This run uses the ASAP7 PDK with modified .lib files. The gates' delay, capacitance and power values were changed, so the results differ from those of the original ASAP7. The other PDK files (.lef, .gds, wire RC) are unchanged.

**config.mk**
```make
export PLATFORM = asap7
export DESIGN_NAME = multicycle_control
export DESIGN_NICKNAME = d
export VERILOG_FILES = /design/src/rtl/control_pkg.sv /design/src/rtl/multicycle_control_alu_decoder.sv /design/src/rtl/multicycle_control.sv
export SDC_FILE = /design/constraint.sdc
export NUM_CORES = 1
export LEC_CHECK = 0
export ABC_CLOCK_PERIOD_IN_PS = 250
export BC_NLDM_LIB_FILES = /design/modified/asap7sc7p5t_AO_RVT_FF_nldm_211120.lib /design/modified/asap7sc7p5t_INVBUF_RVT_FF_nldm_220122.lib /design/modified/asap7sc7p5t_OA_RVT_FF_nldm_211120.lib /design/modified/asap7sc7p5t_SIMPLE_RVT_FF_nldm_211120.lib /design/modified/asap7sc7p5t_SEQ_RVT_FF_nldm_220123.lib
export BUFFER_PORTS_ARGS = -buffer_cell BUFx2_ASAP7_75t_R
export CELL_PAD_IN_SITES_DETAIL_PLACEMENT = 1
export CELL_PAD_IN_SITES_GLOBAL_PLACEMENT = 1
export CORE_ASPECT_RATIO = 0.75
export CORE_MARGIN = 1.2
export CORE_UTILIZATION = 34
export CORNER = BC
export DETAILED_ROUTE_END_ITERATION = 12
export GPL_TIMING_DRIVEN = 1
export PLACE_DENSITY = 0.74
export SLEW_MARGIN = 0
export SYNTH_ARGS = -nofsm -noshare
export SYNTH_HDL_FRONTEND = slang
export SYNTH_SLANG_ARGS = --single-unit
```
**constraint.sdc**
```tcl
# times in ps, capacitances in fF
create_clock -name clk -period 250 [get_ports clk]
set_input_delay 62.5 -clock clk [delete_from_list [all_inputs] [get_ports clk]]
set_output_delay 62.5 -clock clk [all_outputs]
set_load 1 [all_outputs]
```
**src/rtl/control_pkg.sv**
```systemverilog
// Shared types and encodings for the multicycle MIPS-subset control path.
// No logic; no latency; no flow control.
// Enum order matches the state_o debug encoding.
package control_pkg;

    localparam int SRCB_BITS  = 3;
    localparam int ALUOP_BITS = 3;

    typedef enum logic [3:0] {
        FETCH    = 4'd0,
        DECODE   = 4'd1,
        EXEC_R   = 4'd2,
        WB_R     = 4'd3,
        EXEC_I   = 4'd4,
        WB_I     = 4'd5,
        MEM_ADDR = 4'd6,
        MEM_RD   = 4'd7,
        WB_MEM   = 4'd8,
        MEM_WR   = 4'd9,
        BRANCH   = 4'd10,
        JUMP     = 4'd11,
        TRAP     = 4'd12
    } state_t;

    typedef logic [SRCB_BITS-1:0] srcb_t;
    localparam srcb_t SRCB_REGB  = 3'd0;
    localparam srcb_t SRCB_FOUR  = 3'd1;
    localparam srcb_t SRCB_ZIMM  = 3'd2;
    localparam srcb_t SRCB_SIMM  = 3'd3;
    localparam srcb_t SRCB_FLAG  = 3'd4;
    localparam srcb_t SRCB_BOFF  = 3'd5;
    localparam srcb_t SRCB_SHAMT = 3'd6;

    typedef logic [ALUOP_BITS-1:0] aluop_t;
    localparam aluop_t ALU_ADD = 3'd0;
    localparam aluop_t ALU_SUB = 3'd1;
    localparam aluop_t ALU_AND = 3'd2;
    localparam aluop_t ALU_OR  = 3'd3;
    localparam aluop_t ALU_SLT = 3'd4;
    localparam aluop_t ALU_SLL = 3'd5;

    localparam logic [5:0] OP_RTYPE = 6'h00;
    localparam logic [5:0] OP_J     = 6'h02;
    localparam logic [5:0] OP_BEQ   = 6'h04;
    localparam logic [5:0] OP_BNE   = 6'h05;
    localparam logic [5:0] OP_ADDI  = 6'h08;
    localparam logic [5:0] OP_ANDI  = 6'h0C;
    localparam logic [5:0] OP_LW    = 6'h23;
    localparam logic [5:0] OP_SW    = 6'h2B;

    localparam logic [5:0] FN_SLL = 6'h00;
    localparam logic [5:0] FN_ADD = 6'h20;
    localparam logic [5:0] FN_SUB = 6'h22;
    localparam logic [5:0] FN_AND = 6'h24;
    localparam logic [5:0] FN_OR  = 6'h25;
    localparam logic [5:0] FN_SLT = 6'h2A;

endpackage

```
**src/rtl/multicycle_control_alu_decoder.sv**
```systemverilog
// ALU operation / operand-B decode for R-type funct and ALU-immediate opcodes.
// Combinational, zero latency; no flow control.
// valid=0 flags an unsupported funct/opcode so the FSM can trap.
module alu_decoder
    import control_pkg::*;
(
    input  logic [5:0] opcode,
    input  logic [5:0] funct,
    output aluop_t     alu_op,
    output srcb_t      srcb,
    output logic       valid
);

    always_comb begin
        alu_op = ALU_ADD;
        srcb   = SRCB_REGB;
        valid  = 1'b0;
        case (opcode)
            OP_RTYPE: begin
                valid = 1'b1;
                case (funct)
                    FN_ADD:  alu_op = ALU_ADD;
                    FN_SUB:  alu_op = ALU_SUB;
                    FN_AND:  alu_op = ALU_AND;
                    FN_OR:   alu_op = ALU_OR;
                    FN_SLT:  alu_op = ALU_SLT;
                    FN_SLL: begin
                        alu_op = ALU_SLL;
                        srcb   = SRCB_SHAMT;
                    end
                    default: valid = 1'b0;
                endcase
            end
            OP_ADDI: begin
                alu_op = ALU_ADD;
                srcb   = SRCB_SIMM;
                valid  = 1'b1;
            end
            OP_ANDI: begin
                alu_op = ALU_AND;
                srcb   = SRCB_ZIMM;
                valid  = 1'b1;
            end
            default: valid = 1'b0;
        endcase
    end

endmodule

```
**src/rtl/multicycle_control.sv**
```systemverilog
// Main control FSM sequencing fetch/decode/execute/writeback of the multicycle datapath.
// 3-5 cycles per instruction with zero-wait memory, +1 per memory wait cycle.
// Memory requests are held stable until mem_ready; mem_ready is ignored when no request is up.
module multicycle_control
    import control_pkg::*;
#(
    parameter int SRCB_W  = 3,
    parameter int ALUOP_W = 3
) (
    input  logic               clk,
    input  logic               reset_n,
    input  logic [5:0]         opcode,
    input  logic [5:0]         funct,
    input  logic               zero,
    input  logic               mem_ready,
    output logic               mem_req,
    output logic               mem_we,
    output logic               iord,
    output logic               ir_write,
    output logic               pc_write,
    output logic [1:0]         pc_source,
    output logic               reg_write,
    output logic               reg_dst,
    output logic               mem_to_reg,
    output logic               alu_src_a,
    output logic [SRCB_W-1:0]  alu_src_b,
    output logic [ALUOP_W-1:0] alu_op,
    output logic               illegal,
    output logic [3:0]         state_o
);

    state_t state_q, state_d;
    logic   illegal_q;
    aluop_t dec_op;
    srcb_t  dec_srcb;
    logic   dec_valid;
    srcb_t  srcb;
    aluop_t aop;

    alu_decoder u_alu_decoder (
        .opcode (opcode),
        .funct  (funct),
        .alu_op (dec_op),
        .srcb   (dec_srcb),
        .valid  (dec_valid)
    );

    always_ff @(posedge clk or negedge reset_n) begin
        if (!reset_n) begin
            state_q   <= FETCH;
            illegal_q <= 1'b0;
        end else begin
            state_q   <= state_d;
            illegal_q <= illegal_q | (state_d == TRAP);
        end
    end

    always_comb begin
        state_d = state_q;
        case (state_q)
            FETCH:    if (mem_ready) state_d = DECODE;
            DECODE: begin
                case (opcode)
                    OP_RTYPE:        state_d = EXEC_R;
                    OP_ADDI, OP_ANDI: state_d = EXEC_I;
                    OP_LW, OP_SW:    state_d = MEM_ADDR;
                    OP_BEQ, OP_BNE:  state_d = BRANCH;
                    OP_J:            state_d = JUMP;
                    default:         state_d = TRAP;
                endcase
            end
            EXEC_R:   state_d = dec_valid ? WB_R : TRAP;
            EXEC_I:   state_d = dec_valid ? WB_I : TRAP;
            MEM_ADDR: state_d = (opcode == OP_LW) ? MEM_RD : MEM_WR;
            MEM_RD:   if (mem_ready) state_d = WB_MEM;
            MEM_WR:   if (mem_ready) state_d = FETCH;
            TRAP:     state_d = TRAP;
            default:  state_d = FETCH;
        endcase
    end

    // Outputs are forced low asynchronously while reset is held.
    always_comb begin
        mem_req    = 1'b0;
        mem_we     = 1'b0;
        iord       = 1'b0;
        ir_write   = 1'b0;
        pc_write   = 1'b0;
        pc_source  = 2'd0;
        reg_write  = 1'b0;
        reg_dst    = 1'b0;
        mem_to_reg = 1'b0;
        alu_src_a  = 1'b0;
        srcb       = SRCB_REGB;
        aop        = ALU_ADD;
        if (reset_n) begin
            case (state_q)
                FETCH: begin
                    mem_req  = 1'b1;
                    srcb     = SRCB_FOUR;
                    ir_write = mem_ready;
                    pc_write = mem_ready;
                end
                DECODE:   srcb = SRCB_BOFF;
                EXEC_R, EXEC_I: begin
                    alu_src_a = 1'b1;
                    srcb      = dec_srcb;
                    aop       = dec_op;
                end
                WB_R: begin
                    reg_write = 1'b1;
                    reg_dst   = 1'b1;
                end
                WB_I:     reg_write = 1'b1;
                MEM_ADDR: begin
                    alu_src_a = 1'b1;
                    srcb      = SRCB_SIMM;
                end
                MEM_RD: begin
                    mem_req = 1'b1;
                    iord    = 1'b1;
                end
                WB_MEM: begin
                    reg_write  = 1'b1;
                    mem_to_reg = 1'b1;
                end
                MEM_WR: begin
                    mem_req = 1'b1;
                    iord    = 1'b1;
                    mem_we  = 1'b1;
                end
                BRANCH: begin
                    alu_src_a = 1'b1;
                    aop       = ALU_SUB;
                    pc_source = 2'd1;
                    pc_write  = (opcode == OP_BEQ) ? zero : ~zero;
                end
                JUMP: begin
                    pc_write  = 1'b1;
                    pc_source = 2'd2;
                end
                default: ;
            endcase
        end
    end

    assign alu_src_b = SRCB_W'(srcb);
    assign alu_op    = ALUOP_W'(aop);
    assign illegal   = illegal_q;
    assign state_o   = state_q;

endmodule

```
**asap7_excerpts/config.mk**
```make
# Excerpt of asap7/config.mk
# A value set with ?= is a default, which the design's own settings replace.
export DONT_USE_CELLS          = *x1p*_ASAP7* *xp*_ASAP7*
export DONT_USE_CELLS          += SDF* ICG*
export IO_PLACER_H             ?= M4
export IO_PLACER_V             ?= M5
export MIN_ROUTING_LAYER       ?= M2
export MIN_CLK_ROUTING_LAYER   ?= M4
export MAX_ROUTING_LAYER       ?= M7
```
**asap7_excerpts/tech.lef**
```lef
# Excerpt of asap7/lef/asap7_tech_1x_201209.lef
LAYER M2
  TYPE ROUTING ;
  DIRECTION HORIZONTAL ;
  WIDTH 0.018 ;
  PITCH 0.045 0.036 ;
END M2
LAYER M3
  TYPE ROUTING ;
  DIRECTION VERTICAL ;
  PITCH 0.036 ;
  WIDTH 0.018 ;
END M3
LAYER M4
  TYPE ROUTING ;
  DIRECTION HORIZONTAL ;
  PITCH 0.048 ;
  WIDTH 0.024 ;
END M4
LAYER M5
  TYPE ROUTING ;
  DIRECTION VERTICAL ;
  PITCH 0.048 ;
  WIDTH 0.024 ;
END M5
LAYER M6
  TYPE ROUTING ;
  DIRECTION HORIZONTAL ;
  PITCH 0.064 ;
  WIDTH 0.032 ;
END M6
LAYER M7
  TYPE ROUTING ;
  DIRECTION VERTICAL ;
  PITCH 0.064 ;
  WIDTH 0.032 ;
  TYPE ROUTING ;
  DIRECTION VERTICAL ;
END M7
# Excerpt of asap7/lef/asap7sc7p5t_28_R_1x_220121a.lef
SITE asap7sc7p5t
  CLASS CORE ;
  SIZE 0.054 BY 0.270 ;
END asap7sc7p5t
```
**asap7_excerpts/setRC.tcl**
```tcl
# Excerpt of asap7/setRC.tcl
# Resistance in kohm and capacitance in fF, per um of wire. Final timing uses extracted values instead.
set_layer_rc -layer M2 -resistance 4.62311E-02 -capacitance 1.84542E-01
set_layer_rc -layer M3 -resistance 3.63251E-02 -capacitance 1.53955E-01
set_layer_rc -layer M4 -resistance 2.03083E-02 -capacitance 1.89434E-01
set_layer_rc -layer M5 -resistance 1.93005E-02 -capacitance 1.71593E-01
set_layer_rc -layer M6 -resistance 1.18619E-02 -capacitance 1.76146E-01
set_layer_rc -layer M7 -resistance 1.25311E-02 -capacitance 1.47030E-01
set_wire_rc -signal -resistance 3.23151E-02 -capacitance 1.73323E-01
set_wire_rc -clock -resistance 5.13971E-02 -capacitance 1.44549E-01
```
**asap7_excerpts/modified/cells.lib**
```liberty
/* modified .lib: these are not the original PDK's values */
/* Excerpt of the modified library that the flow read. Cells: for some kinds of gate, the type with
   the most instances after synthesis of the first run. It also covers part of the worst setup path
   after layout of the first run. Some of that path's arcs have their delay table, with only the
   index points near the path's slews and loads. Where several tables fit an arc's edges, the
   slowest sets its delay; tables that set no delay on this path are left out. Further tables are
   examples, with their first few index points only. Units and nominal conditions, the same in each
   file, are given once. Other cells, attributes and tables are omitted. */
/* /design/modified/asap7sc7p5t_AO_RVT_FF_nldm_211120.lib (modified) */
library (asap7sc7p5t_AO_RVT_FF_nldm_211120) {
  delay_model : table_lookup;
  capacitive_load_unit (1,ff);
  leakage_power_unit : "1pW";
  time_unit : "1ps";
  voltage_unit : "1V";
  nom_voltage : 0.77;
  lu_table_template (delay_template_7x7_x1) {
    variable_1 : input_net_transition;
    variable_2 : total_output_net_capacitance;
  }
  cell (AO21x1_ASAP7_75t_R) {
    area : 0.08748;
    leakage_power () {
      value : 186.994;
    }
    pin (Y) {
      direction : output;
      function : "(A1 * A2) + (B)";
      timing () {
        related_pin : "A1";
        timing_sense : positive_unate;
        timing_type : combinational;
        cell_rise (delay_template_7x7_x1) {
          index_1 ("5, 10");
          index_2 ("0.72, 1.44");
          values ( \
            "13.2899, 15.7416", \
            "14.2362, 16.6919" \
          );
        }
      }
    }
    pin (A1) {
      direction : input;
      capacitance : 0.76261;
    }
    pin (A2) {
      direction : input;
      capacitance : 0.780033;
    }
    pin (B) {
      direction : input;
      capacitance : 0.780389;
    }
  }
}
/* /design/modified/asap7sc7p5t_INVBUF_RVT_FF_nldm_220122.lib (modified) */
library (asap7sc7p5t_INVBUF_RVT_FF_nldm_211120) {
  lu_table_template (delay_template_7x7_x1) {
    variable_1 : input_net_transition;
    variable_2 : total_output_net_capacitance;
  }
  cell (BUFx2_ASAP7_75t_R) {
    area : 0.0729;
    leakage_power () {
      value : 233.972;
    }
    pin (Y) {
      direction : output;
      function : "A";
    }
    pin (A) {
      direction : input;
      capacitance : 0.652057;
    }
  }
  cell (BUFx3_ASAP7_75t_R) {
    area : 0.08748;
    pin (Y) {
      direction : output;
      function : "A";
      timing () {
        related_pin : "A";
        timing_sense : positive_unate;
        timing_type : combinational;
        cell_rise (delay_template_7x7_x1) {
          index_1 ("5, 10");
          index_2 ("1.44, 2.88, 5.76");
          values ( \
            "10.0912, 11.5455, 14.0666", \
            "11.4212, 12.8565, 15.368" \
          );
        }
      }
    }
    pin (A) {
      direction : input;
      capacitance : 0.78367;
    }
  }
  cell (INVx1_ASAP7_75t_R) {
    area : 0.04374;
    leakage_power () {
      value : 65.2324;
    }
    pin (Y) {
      direction : output;
      function : "!A";
      timing () {
        related_pin : "A";
        timing_sense : negative_unate;
        timing_type : combinational;
        cell_rise (delay_template_7x7_x1) {
          index_1 ("5, 10");
          index_2 ("0.72, 1.44, 2.88");
          values ( \
            "4.63325, 6.39499, 9.84474", \
            "5.95176, 7.89517, 11.3294" \
          );
        }
      }
    }
    pin (A) {
      direction : input;
      capacitance : 0.758925;
    }
  }
}
/* /design/modified/asap7sc7p5t_OA_RVT_FF_nldm_211120.lib (modified) */
library (asap7sc7p5t_OA_RVT_FF_nldm_211120) {
  lu_table_template (delay_template_7x7_x1) {
    variable_1 : input_net_transition;
    variable_2 : total_output_net_capacitance;
  }
  power_lut_template (power_template_7x7_x1) {
    variable_1 : input_transition_time;
    variable_2 : total_output_net_capacitance;
  }
  cell (OA211x2_ASAP7_75t_R) {
    area : 0.11664;
    leakage_power () {
      value : 240.615;
    }
    pin (Y) {
      direction : output;
      function : "(A1 * B * C) + (A2 * B * C)";
      internal_power () {
        related_pin : "C";
        when : "(!A1 * A2 * B)";
        rise_power (power_template_7x7_x1) {
          index_1 ("5, 10, 20");
          index_2 ("1.44, 2.88");
          values ( \
            "0.285408, 0.292869", \
            "0.282761, 0.28997", \
            "0.279476, 0.285566" \
          );
        }
      }
    }
    pin (A1) {
      direction : input;
      capacitance : 0.584459;
    }
    pin (A2) {
      direction : input;
      capacitance : 0.616053;
    }
    pin (B) {
      direction : input;
      capacitance : 0.471978;
    }
    pin (C) {
      direction : input;
      capacitance : 0.483042;
    }
  }
  cell (OA21x2_ASAP7_75t_R) {
    area : 0.10206;
    pin (Y) {
      direction : output;
      function : "(A1 * B) + (A2 * B)";
      timing () {
        related_pin : "A2";
        timing_sense : positive_unate;
        timing_type : combinational;
        cell_rise (delay_template_7x7_x1) {
          index_1 ("10, 20, 40");
          index_2 ("1.44, 2.88");
          values ( \
            "13.1082, 15.114", \
            "15.2619, 17.2624", \
            "18.2084, 20.2612" \
          );
        }
      }
    }
    pin (A1) {
      direction : input;
      capacitance : 0.667826;
    }
    pin (A2) {
      direction : input;
      capacitance : 0.700369;
    }
    pin (B) {
      direction : input;
      capacitance : 0.687227;
    }
  }
}
/* /design/modified/asap7sc7p5t_SIMPLE_RVT_FF_nldm_211120.lib (modified) */
library (asap7sc7p5t_SIMPLE_RVT_FF_nldm_250407) {
  lu_table_template (delay_template_7x7) {
    variable_1 : input_net_transition;
    variable_2 : total_output_net_capacitance;
  }
  power_lut_template (power_template_7x7) {
    variable_1 : input_transition_time;
    variable_2 : total_output_net_capacitance;
  }
  cell (AND3x1_ASAP7_75t_R) {
    area : 0.08748;
    cell_leakage_power : 105.106;
    leakage_power () {
      value : 105.106;
    }
    pin (Y) {
      direction : output;
      function : "(A * B * C)";
      internal_power () {
        related_pin : "C";
        rise_power (power_template_7x7) {
          index_1 ("5, 10");
          index_2 ("0.72, 1.44");
          values ( \
            "0.416444, 0.427753", \
            "0.404164, 0.415351" \
          );
        }
      }
    }
    pin (A) {
      direction : input;
      capacitance : 0.705588;
    }
    pin (B) {
      direction : input;
      capacitance : 0.661443;
    }
    pin (C) {
      direction : input;
      capacitance : 0.69705;
    }
  }
  cell (AND3x4_ASAP7_75t_R) {
    area : 0.20412;
    pin (Y) {
      direction : output;
      function : "(A * B * C)";
      timing () {
        related_pin : "A";
        timing_sense : positive_unate;
        timing_type : combinational;
        cell_rise (delay_template_7x7) {
          index_1 ("5, 10, 20");
          index_2 ("2.88, 5.76");
          values ( \
            "24.2003, 27.9794", \
            "25.9534, 29.7308", \
            "29.4962, 33.2582" \
          );
        }
      }
    }
    pin (A) {
      direction : input;
      capacitance : 1.17208;
    }
    pin (B) {
      direction : input;
      capacitance : 1.12397;
    }
    pin (C) {
      direction : input;
      capacitance : 1.16229;
    }
  }
  cell (NAND2x1_ASAP7_75t_R) {
    area : 0.08748;
    cell_leakage_power : 110.264;
    leakage_power () {
      value : 110.264;
    }
    pin (Y) {
      direction : output;
      function : "(!A) + (!B)";
      timing () {
        related_pin : "A";
        timing_sense : negative_unate;
        timing_type : combinational;
        cell_rise (delay_template_7x7) {
          index_1 ("5, 10, 20");
          index_2 ("0.72, 1.44, 2.88");
          values ( \
            "6.4366, 8.09848, 11.3289", \
            "7.797, 9.46881, 12.7212", \
            "10.2043, 12.1934, 15.5741" \
          );
        }
      }
    }
    pin (A) {
      direction : input;
      capacitance : 1.0574;
    }
    pin (B) {
      direction : input;
      capacitance : 1.05894;
    }
  }
  cell (NOR2x1_ASAP7_75t_R) {
    area : 0.08748;
    cell_leakage_power : 123.398;
    leakage_power () {
      value : 123.398;
    }
    pin (Y) {
      direction : output;
      function : "(!A * !B)";
      timing () {
        related_pin : "A";
        timing_sense : negative_unate;
        timing_type : combinational;
        cell_rise (delay_template_7x7) {
          index_1 ("5, 10");
          index_2 ("0.72, 1.44, 2.88");
          values ( \
            "7.96274, 10.1797, 14.5158", \
            "9.39302, 11.6807, 16.0385" \
          );
        }
      }
    }
    pin (A) {
      direction : input;
      capacitance : 1.3618;
    }
    pin (B) {
      direction : input;
      capacitance : 1.38024;
    }
  }
  cell (OR4x1_ASAP7_75t_R) {
    area : 0.10206;
    cell_leakage_power : 157.067;
    leakage_power () {
      value : 157.067;
    }
    pin (Y) {
      direction : output;
      function : "(A) + (B) + (C) + (D)";
      timing () {
        related_pin : "A";
        timing_sense : positive_unate;
        timing_type : combinational;
        cell_rise (delay_template_7x7) {
          index_1 ("5, 10, 20");
          index_2 ("0.72, 1.44");
          values ( \
            "11.076, 13.3629", \
            "12.6586, 14.9482", \
            "14.8401, 17.1754" \
          );
        }
      }
    }
    pin (A) {
      direction : input;
      capacitance : 0.899994;
    }
    pin (B) {
      direction : input;
      capacitance : 0.840694;
    }
    pin (C) {
      direction : input;
      capacitance : 0.838898;
    }
    pin (D) {
      direction : input;
      capacitance : 0.863707;
    }
  }
  cell (TIEHIx1_ASAP7_75t_R) {
    area : 0.04374;
    cell_leakage_power : 1.24538;
    leakage_power () {
      value : 1.24538;
    }
    pin (H) {
      direction : output;
      function : "1";
    }
  }
  cell (XOR2x1_ASAP7_75t_R) {
    area : 0.17496;
    cell_leakage_power : 431.657;
    leakage_power () {
      value : 431.657;
    }
    pin (Y) {
      direction : output;
      function : "(A * !B) + (!A * B)";
      timing () {
        related_pin : "B";
        timing_sense : positive_unate;
        timing_type : combinational;
        when : "!A";
        cell_rise (delay_template_7x7) {
          index_1 ("20, 40");
          index_2 ("1.44, 2.88");
          values ( \
            "14.4024, 17.3114", \
            "16.636, 19.525" \
          );
        }
      }
    }
    pin (A) {
      direction : input;
      capacitance : 1.73446;
    }
    pin (B) {
      direction : input;
      capacitance : 1.73086;
    }
  }
}
/* /design/modified/asap7sc7p5t_SEQ_RVT_FF_nldm_220123.lib (modified) */
library (asap7sc7p5t_SEQ_RVT_FF_nldm_220123) {
  lu_table_template (delay_template_7x7) {
    variable_1 : input_net_transition;
    variable_2 : total_output_net_capacitance;
  }
  power_lut_template (passive_power_template_7x1) {
    variable_1 : input_transition_time;
  }
  cell (DFFASRHQNx1_ASAP7_75t_R) {
    area : 0.37908;
    leakage_power () {
      value : 406.129;
    }
    pin (QN) {
      direction : output;
      function : "IQN";
      timing () {
        related_pin : "CLK";
        timing_sense : non_unate;
        timing_type : rising_edge;
        cell_rise (delay_template_7x7) {
          index_1 ("10, 20, 40");
          index_2 ("1.44, 2.88");
          values ( \
            "49.5612, 56.4434", \
            "52.7569, 59.6385", \
            "57.3904, 64.2739" \
          );
        }
      }
    }
    pin (CLK) {
      direction : input;
      capacitance : 0.72957;
      internal_power () {
        when : "(!D * !RESETN * !SETN * !QN)";
        rise_power (passive_power_template_7x1) {
          index_1 ("5, 10");
          values ( \
            "0.391365, 0.385702" \
          );
        }
      }
    }
    pin (D) {
      direction : input;
      capacitance : 0.903972;
    }
    pin (RESETN) {
      direction : input;
      capacitance : 1.16422;
    }
    pin (SETN) {
      direction : input;
      capacitance : 1.68847;
    }
    ff (IQN,IQNN) {
      clear : "!SETN";
      clocked_on : "CLK";
      next_state : "!D";
      preset : "!RESETN";
    }
  }
}
```
The following results are with the modified .lib, not the original.
; ---- After elaboration in Yosys (flattened, before gate mapping)
; Cells that the tools add are included.
[word_totals]
out_inout_bits = 22
ff_bits = 5
inputBits = 16
[op_classes]
n_reduce_logical = 12
eq_ne = 25
bitwise = 2
n_mux = 39
[op_table]
columns = op, count
row1 = "== test 6 bit, second input constant", 7
row2 = one-hot mux 4 bit (8 select lines), 1
row3 = "== test 4 bit, second input constant", 6
row4 = two-way mux 4 bit, 6
row5 = one-hot mux 4 bit (5 select lines), 1
row6 = two-way mux 1 bit, 19
row7 = "== test 4 x 3 -> 1 bit, second input constant", 4
row8 = one-hot mux 3 bit (5 select lines), 1
row9 = "== test 6 x 3 -> 1 bit, second input constant", 2
row10 = "== test 6 x 4 -> 1 bit, second input constant", 2
row11 = logical NOT 6 bit, 2
row12 = one-hot mux 3 bit (2 select lines), 2
row13 = one-hot mux 3 bit (4 select lines), 1
row14 = OR reduction 2 bit, 5
row15 = two-way mux 3 bit, 3
row16 = one-hot mux 3 bit (3 select lines), 1
row17 = "== test 4 x 2 -> 1 bit, second input constant", 2
row18 = "== test 6 x 2 -> 1 bit, second input constant", 1
row19 = OR reduction 3 bit, 2
row20 = OR reduction 6 bit, 1
row21 = "== test 4 x 1 -> 1 bit, second input constant", 1
row22 = logical NOT 4 bit, 1
row23 = one-hot mux 2 bit (2 select lines), 1
row24 = OR reduction 4 bit, 1
row25 = 5 further kinds, 5

; ---- Longest topological paths before layout
; Gate-level depths: netlist of the first run.
[depth]
ltp_word = 8
ltp_mapped = 6
depth_no_buf = 5

; ---- Modules after synthesis
; Synthesis of the first run repeated with hierarchy kept, for this count alone.
[hier_totals]
hier_cells = 133
hier_area_um2 = 14.186
[modules_own_cells]
columns = mod, instances, area_each_um2, cells_per_inst, seq_area_each_um2
row1 = multicycle_control, 1, 11.431, 103, 1.895
row2 = alu_decoder, 1, 2.756, 30, 0.000

; ---- Worst setup path before layout of the first run
; No wires, ideal clock.
[synth_path]
path_kind = input port to output port
from = input opcode[5]
to = output alu_src_b[1]
arrival_ps = 196.4
t_required_ps = 187.5
stages = 6
slack_ps = -8.9
path_buffers = 1
cell_sequence = BUFx3 -> NOR2x1 -> AND3x1 -> AND5x1 -> AND3x1 -> OA21x2
[synth_between]
elab_chain_len = 4
elab_cells_between_ends = 6
[synth_lines]
columns = item, line_no
row1 = from (decl), multicycle_control.sv:12  ; input logic [5:0] opcode,
row2 = == test 6 x 4 -> 1 bit or logical NOT 6 bit (tied branches), multicycle_control_alu_decoder.sv:18  ; case (opcode)
row3 = one-hot mux 3 bit (3 select lines) (*), multicycle_control_alu_decoder.sv:18
row4 = one-hot mux 3 bit (4 select lines) (*), multicycle_control.sv:97  ; case (state_q)
row5 = two-way mux 3 bit (*), multicycle_control.sv:96  ; if (reset_n) begin
row6 = to (decl), multicycle_control.sv:26  ; output logic [SRCB_W-1:0] alu_src_b,
; Every way passes the cells marked *; elsewhere a longest branch is shown, timed or not.

; ---- Worst setup path after layout of the first run
[layout_path]
from = register state_q[1], in the netlist state_o[1]
to = output alu_src_b[1]
[layout_between]
elab_chain_len = 4
elab_cells_between_ends = 8
[layout_lines]
columns = item, line_no
row1 = from (decl), multicycle_control.sv:32  ; state_t state_q, state_d;
row2 = from (signal assigned), multicycle_control.sv:53  ; state_q <= state_d;
row3 = == test 4 x 3 -> 1 bit or == test 4 x 2 -> 1 bit (tied branches), multicycle_control.sv:97
row4 = OR reduction 2 bit, n/a
row5 = one-hot mux 3 bit (4 select lines) (*), multicycle_control.sv:97
row6 = two-way mux 3 bit (*), multicycle_control.sv:96
; Marked as above.

; ---- Cells and area after synthesis of the first run, for the excerpt's cell types
[synth_cell_usage]
columns = cell, count, total_area_um2
row1 = INVx1, 17, 0.744
row2 = AND3x1, 14, 1.225
row3 = NOR2x1, 10, 0.875
row4 = OA211x2, 9, 1.050
row5 = OA21x2, 8, 0.816
row6 = AO21x1, 8, 0.700
row7 = BUFx2, 7, 0.510
row8 = DFFASRHQNx1, 5, 1.895
row9 = OR4x1, 5, 0.510
row10 = BUFx3, 5, 0.437
row11 = NAND2x1, 5, 0.437
row12 = XOR2x1, 1, 0.175
row13 = TIEHIx1, 1, 0.044
row14 = types not in the excerpt (19), 45, 4.986
row15 = total, 140, 14.405

; ---- Worst setup path after layout of the first run, arc by arc
; Loads are pin plus wire capacitance. Wire resistance can move a delay away from a plain table lookup.
[layout_launch]
path_kind = flip-flop to output port
launch_clock_arrival_ps = 24.0
[layout_path_arcs]
columns = cell, pins, edges, input_wire_delay_ps, in_slew_ps, fanout, load_fF, arc_delay_ps
row1 = DFFASRHQNx1, CLK->QN, rise->rise, 0.0, 10.1, 2, 2.69, 55.5
row2 = XOR2x1, B->Y, rise->rise, 0.2, 31.2, 2, 2.18, 17.1
row3 = AND3x4, A->Y, rise->rise, 0.2, 16.7, 3, 4.18, 29.7
row4 = AND5x2, A->Y, rise->rise, 0.8, 16.6, 2, 1.43, 32.0
row5 = AND3x1, A->Y, rise->rise, 0.1, 15.7, 2, 1.53, 27.7
row6 = OA21x2, A2->Y, rise->rise, 0.1, 17.7, 1, 0.98, 14.1
row7 = BUFx3, A->Y, rise->rise, 0.1, 6.1, 1, 1.15, 10.1
[layout_path_end]
arrival_ps = 211.7
t_required_ps = 187.5
slack_ps = -24.2

The following results are with the modified .lib, not the original.
==> metrics.yaml, run 1 <==
power_and_ir_drop:
  clockPowerShare_pct: 7.1
  p_sw_mw: 0.230
  switching_share_pct: 37.7
  max-vdd-ir-drop_mv: 4.38
  power-per-cell-area_nw_per_um2: 25200
  power.leakage_nw: 41.3
  total_chip_power_mw: 0.610
  seq_power_share_pct: 8.7
  p_comb_share_pct: 84.3
  int_pwr_mw: 0.380
drt:
  routed-via-count: 1730
  drtPass1Iterations: 4
  drt_first_iter_violations: 40
  antenna_violating_nets_post_route: 0
  drt-vias-per-instance: 6.68
  detail_route.wl_per_cell_um: 2.09
  route.final.wire_length_um: 542
  drc_errors: 0
setup_path:
  worstSetupStartpointType: "register"
  crit_path_max_incr_delay_ps: 56
  crit_buf_inv: 1
  cp.arrival_ps: 212
  category_of_the_critical_setup_timing_path: "reg2out"
  largest_fanout_on_the_critical_path: 3
  required_ps: 188
  crit_chain: "XOR2x1 -> AND3x4 -> AND5x2 -> AND3x1 -> OA21x2 -> BUFx3"
  end_kind: "output pin"
  timing.critical_path.slowest_stage_cell: "DFFASRHQNx1_ASAP7_75t_R"
  timing.critical_path.max_delay_family: "simple AND/OR/NAND/NOR gates"
sta:
  fmax_mhz: 3650
  timing.final.ws_setup_ps: -24.2
  final_min_period_over_clock_period_pct: 110
  fin_skew_ps: 1.43
  final-hold-violation-count: 0
  post-route-min-period_ps: 274
  rsz0062_at_grt: "true"
  worst_slew_pin_slew_ps: 39.7
  hold-worst-slack_ps: 47.8
  drv_slew: 0
  timing.final.setup_violations: 10
  maxSlewHeadroom_pct: 87.6
synthesis:
  postSynthRegisterBits: 5
  post_synthesis_instance_total: 140
  synth.top_cell.area_share_pct: 13.2
  synth.distinct_cells: 32
  netlist_area_pre_place_sq_um: 14.4
  dominantRegCellSynth: "DFFASRHQNx1_ASAP7_75t_R"
  synth_async_sr_flop_share_pct: 100
  part_of_the_yosys_area_used_for_sequential_elements_pct: 13.2
  ranking_of_synthesized_cells_by_instance_count: "INVx1_ASAP7_75t_R (17), AND3x1_ASAP7_75t_R (14), NOR2x1_ASAP7_75t_R (10)"
  largest_area_contributor_in_the_synthesized_netlist: "DFFASRHQNx1_ASAP7_75t_R"
  yosys_warns: 1
  syn-mean-instance-area_sq_um: 0.103
  synth_top_cells_by_area: "DFFASRHQNx1_ASAP7_75t_R (13%), AND3x1_ASAP7_75t_R (8.5%), OA211x2_ASAP7_75t_R (7.3%), NOR2x1_ASAP7_75t_R (6.1%), OA21x2_ASAP7_75t_R (5.7%)"
  library_cell_with_the_highest_instance_count_after_synthesis: "INVx1_ASAP7_75t_R"
run:
  drv_cap: 0
finish:
  finish.utilization_pct: 60.2
  share_of_post_route_cells_with_drive_strength_above_1_pct: 59.8
  flow.area_growth_from_synthesis_pct: 68.1
  multi_input_combinational_cell_area_sq_um: 11.8
  nFillCells: 338
  antennaDiodeCount: 0
  stdcell_area_sq_um: 24.2
  seq_area_sq_um: 1.90
  nets: 236
place:
  dpl.hpwl_um: 369
  dpl-instance-area_sq_um: 19.9
  dp_slack_ps: -20.1
  gp_routability_congestion: 0.507
  io_buffers: 37
floorplanning:
  initial_core_util_pct: 35.8
  io_pins: 38
  die_y_um: 8.04
  rows: 20
  dieWidth_um: 9.92
  core_region_area_sq_um: 40.2
  area_of_the_die_sq_um: 79.7
cts:
  clk-insertion-delay-late_ps: 24
  cts-root-to-sink-buffers: 2
  cts_buffers: 3
  tritoncts: "built"
  h-tree-depth: 1
  clockRootBuffer: "BUFx2_ASAP7_75t_R"
  clkSlewWorstSetupHoldPaths_ps: 10
  cts.sink_count: 5
run_status:
  violations: "setup timing"
  run_status: "finished with violations"
min_path:
  hold_crit_path_type: "in2async"
grt:
  grt-ovfl-total: 0
  first_global_vias: 1664
  grt_max_degree: 17
  globalRouteTotalUtil_pct: 7.91
  wire_length_of_the_first_global_routing_pass_um: 827
## sequential cells by signal (all words and copies together) (netlist names)
name	flops
illegal	1
state_o	4
## per-layer routing
layer / GRT usage [%] / wire [um] / part of all wire [%] / up-vias
M1: - / - / - / 657
M2: 16.9 / 198 / 37 / 929
M3: 17.4 / 279 / 51 / 122
M4: 1.42 / 45 / 8.3 / 22
M5: 2.35 / 19 / 3.5 / 0
M6: 0 / 0 / 0 / 0
M7: 0 / 0 / 0 / -
## worst reg2reg max path, stage by stage (launching register included)
cell	delay, ps
DFFASRHQNx1_ASAP7_75t_R	56
BUFx5_ASAP7_75t_R	22
BUFx6f_ASAP7_75t_R	11
AND2x4_ASAP7_75t_R	18
BUFx6f_ASAP7_75t_R	12
AND3x1_ASAP7_75t_R	30
BUFx3_ASAP7_75t_R	16
AOI22x1_ASAP7_75t_R	8
OA211x2_ASAP7_75t_R	25
AOI22x1_ASAP7_75t_R	13
## through the flow
stage	cells	TNS (ps)
after floorplan	144	-12.0
after global placement	236	-86.4
after detailed placement	236	-98.6
after CTS	258	-138
after global routing	259	-195
final	259	-139
## layout by cell type, fill, tap and decap left out, types with 3 or more instances in the layout
cell	n
AND2x2_ASAP7_75t_R	8
AND3x1_ASAP7_75t_R	9
AND3x4_ASAP7_75t_R	5
AND4x1_ASAP7_75t_R	5
AND5x1_ASAP7_75t_R	3
AO21x1_ASAP7_75t_R	8
AO32x1_ASAP7_75t_R	4
BUFx2_ASAP7_75t_R	26
BUFx3_ASAP7_75t_R	44
BUFx6f_ASAP7_75t_R	13
DFFASRHQNx1_ASAP7_75t_R	5
INVx1_ASAP7_75t_R	16
NAND2x1_ASAP7_75t_R	5
NOR2x1_ASAP7_75t_R	9
OA211x2_ASAP7_75t_R	9
OA21x2_ASAP7_75t_R	8
OR3x1_ASAP7_75t_R	5
OR4x1_ASAP7_75t_R	5
TIEHIx1_ASAP7_75t_R	5
## cell families after synthesis
kind of cell | synth area share [%]
flip-flops | 13.2
other | 0.304
AND/OR/NAND/NOR | 41.1
XOR/XNOR | 2.33
AO/OA/AOI/OAI | 30.4
buffers and inverters | 12.8
## final timing paths
check / to / slack, ps / cells after the start / startpoint
min reg2reg: illegal / 53 / 1 / illegal
max in group asynchronous: state_o[3] / 187 / 2 / reset_n
min: state_o[0] / 48 / 2 / reset_n
min in group clk: illegal / 53 / 1 / illegal
max: alu_src_b[1] / -24 / 6 / state_o[1]
max reg2reg: illegal / 20 / 9 / state_o[1]
## area by class of cell
class,count,area share [%]
Clock buffer,3,0.903
Clock inverter,1,0.181
Inverter,19,3.91
Multi-Input combinational cell,103,48.8
Sequential cell,5,7.83
Tap cell,40,4.82
Tie cell,5,0.903
Timing Repair Buffer,83,32.7
## power groups by stage
stage | registers [mW] | logic, mW | clock network (mW)
global placement | 0.0523 | 0.359 | 0
CTS | 0.0526 | 0.494 | 0.0433
detailed placement | 0.0524 | 0.363 | 0
finish | 0.0529 | 0.514 | 0.0432
floorplan | 0.0527 | 0.245 | 0
global route | 0.0536 | 0.529 | 0.0447
## timing repair
item | 4_1_cts | 5_1_grt
gates resized for setup | 42 | 14
setup buffers | 19 | 2
pin swaps | 14 | 17
hold buffers | 0 | 0
endpoints found under the setup margin | 13 | 11
hold endpoints to repair | 0 | 0
(Power assumes the default switching activity.)
==> inputs of run 2 (changes only) <==
- BUFFER_PORTS_ARGS: -buffer_cell BUFx2_ASAP7_75t_R -> not set
- CAP_MARGIN: not set -> 20
- CORE_UTILIZATION: 34 -> 40
- DONT_BUFFER_PORTS: not set -> 1
- PLACE_DENSITY: 0.74 -> 0.71
The following results are with the modified .lib, not the original.
==> run 2 against run 1 <==
Against the previous run: non-clock buffer count fell by 50; sequential cell count unchanged; sequential share of layout area grew 2.0 points; hold slack worse by 31 ps; the flow still finishes with violations (setup timing); sequential power up 1%.
==> metrics.yaml, run 2 (synthesized netlist as in run 1, its figures left out) <==
sta:
  final_min_period_over_clock_period_pct: 105
  fmax_mhz: 3800
  timing.final.ws_setup_ps: -13.0
  final-hold-violation-count: 0
  drv_slew: 0
  rsz0062_at_grt: "true"
  maxSlewHeadroom_pct: 87.5
  timing.final.setup_violations: 6
  post-route-min-period_ps: 263
  fin_skew_ps: 1.30
  worst_slew_pin_slew_ps: 40.1
setup_path:
  cp.arrival_ps: 200
  end_kind: "output pin"
  largest_fanout_on_the_critical_path: 3
  worstSetupStartpointType: "register"
  crit_chain: "XOR2x1 -> AND3x4 -> AND5x2 -> AND3x1 -> OA21x2"
  required_ps: 188
  crit_path_max_incr_delay_ps: 55
  category_of_the_critical_setup_timing_path: "reg2out"
  timing.critical_path.slowest_stage_cell: "DFFASRHQNx1_ASAP7_75t_R"
drt:
  m4RoutedLength_um: 39
  drtPass1Iterations: 2
  routed-via-count: 1474
  wl_m2_um: 173
  antenna_violating_nets_post_route: 0
  dr_wl_m3_um: 197
  drt-vias-per-instance: 7.19
  detail_route.wl_per_cell_um: 2.11
  drt_first_iter_violations: 31
  drc_errors: 0
  route.final.wire_length_um: 433
grt:
  grt_max_degree: 19
  globalRouteTotalUtil_pct: 7.11
  wire_length_of_the_first_global_routing_pass_um: 664
  first_global_vias: 1352
  grt-ovfl-total: 0
finish:
  flow.area_growth_from_synthesis_pct: 33.4
  layout.cells.non_filler: 205
  max_reg_flops: 4
  final_common_cell: "BUFx3_ASAP7_75t_R"
  share_of_post_route_cells_with_drive_strength_above_1_pct: 46.2
  final_cell_mix: "BUFx3_ASAP7_75t_R (25), INVx1_ASAP7_75t_R (16), AND3x1_ASAP7_75t_R (11)"
  nets: 186
  finish.utilization_pct: 57.7
  antennaDiodeCount: 0
floorplanning:
  die_y_um: 7.60
  io_pins: 38
  dieWidth_um: 9.33
  initial_core_util_pct: 43.2
  rows: 18
  core_region_area_sq_um: 33.3
  area_of_the_die_sq_um: 70.9
cts:
  cts.sink_count: 5
  clockRootBuffer: "BUFx2_ASAP7_75t_R"
  cts_buffers: 3
  clkSlewWorstSetupHoldPaths_ps: 10
  tritoncts: "built"
  clk-insertion-delay-late_ps: 24
  h-tree-depth: 1
  cts-root-to-sink-buffers: 2
power_and_ir_drop:
  p_sw_mw: 0.199
  max-vdd-ir-drop_mv: 4.61
  switching_share_pct: 37.6
  p_comb_share_pct: 81.9
  seq_power_share_pct: 10.1
  int_pwr_mw: 0.330
  power.leakage_nw: 31.3
  power-per-cell-area_nw_per_um2: 27600
  clockPowerShare_pct: 8.0
run_status:
  violations: "setup timing"
  run_status: "finished with violations"
place:
  dpl.hpwl_um: 311
  dp_slack_ps: 0.282
  io_buffers: 0
  gp_routability_congestion: 0.522
  place_inst: 182
run:
  drv_cap: 0
min_path:
  hold_crit_path_type: "in2async"
==> run 2: cell count changes in the layout (fill, tap and decap cells not counted), sizes merged <==
cell and delta:
BUF -50
==> run 2: metrics by stage <==
| step | power, mW | hold slack, ps | TNS (ps) | area, sq um |
|---|---|---|---|---|
| after detailed placement | 0.343 | 42.9 | 0 | 16.0 |
| after CTS | 0.488 | 16.5 | -54.9 | 18.1 |
| after global routing | 0.546 | 15.5 | -83.8 | 19.2 |
| final | 0.530 | 16.4 | -52.5 | 19.2 |
| after floorplan | 0.298 | 42.6 | -12.0 | 14.7 |
| after global placement | 0.342 | 43.0 | 0 | 16.0 |
==> run 2: critical path: cells and delay by family, from the launching register on <==
| kind | cells | cell delay (ps) |
|---|---|---|
| XOR/XNOR | 1 | 17 |
| AO/OA/AOI/OAI | 1 | 15 |
| AND/OR/NAND/NOR | 3 | 88 |
| flip-flops | 1 | 55 |
==> run 2: power by group through the flow <==
stage          Sequential [mW]  Clock, mW  Combinational (mW)
2_1_floorplan           0.0527          0               0.245
3_3_place_gp            0.0533          0               0.289
3_5_place_dp            0.0537          0               0.290
4_1_cts                 0.0539     0.0423               0.391
5_1_grt                 0.0543     0.0436               0.448
6_report                0.0536     0.0423               0.434
==> run 2: repair_timing <==
action | in CTS | in global routing
cloned | 0 | 0
setup endpoints to repair | 7 | 9
setup buffers | 12 | 10
resized for setup | 11 | 10
hold buffers | 0 | 0
pin swaps | 11 | 11
endpoints found under the hold margin | 0 | 0
==> run 2: final timing paths <==
check	from	end	slack [ps]	cells past startpoint
worst max-delay path	state_o[2]	alu_src_b[1]	-13	5
worst min-delay path	reset_n	illegal	16	0
worst max register to register	state_o[2]	illegal	26	9
worst min register to register	illegal	illegal	52	1
max in group asynchronous	reset_n	state_o[1]	220	0
min in group clk	illegal	illegal	52	1
==> run 2: layout make-up <==
type	count	area (sq um)
clock buffer	3	0.219
clock inverter	1	0.0437
fill	278	14.1
inverter	19	0.919
multi-input combinational	103	11.4
sequential	5	1.90
tap	36	1.05
tie	5	0.219
timing repair buffer	33	3.47
==> run 2: per-layer routing <==
metal	GRT usage (%)	vias to the layer above	part of all wire, %
M7	0	-	0
M1	-	557	-
M6	0	0	0
M2	16.5	801	40
M5	2.05	0	5.1
M3	13.9	95	45
M4	2.06	21	9.0
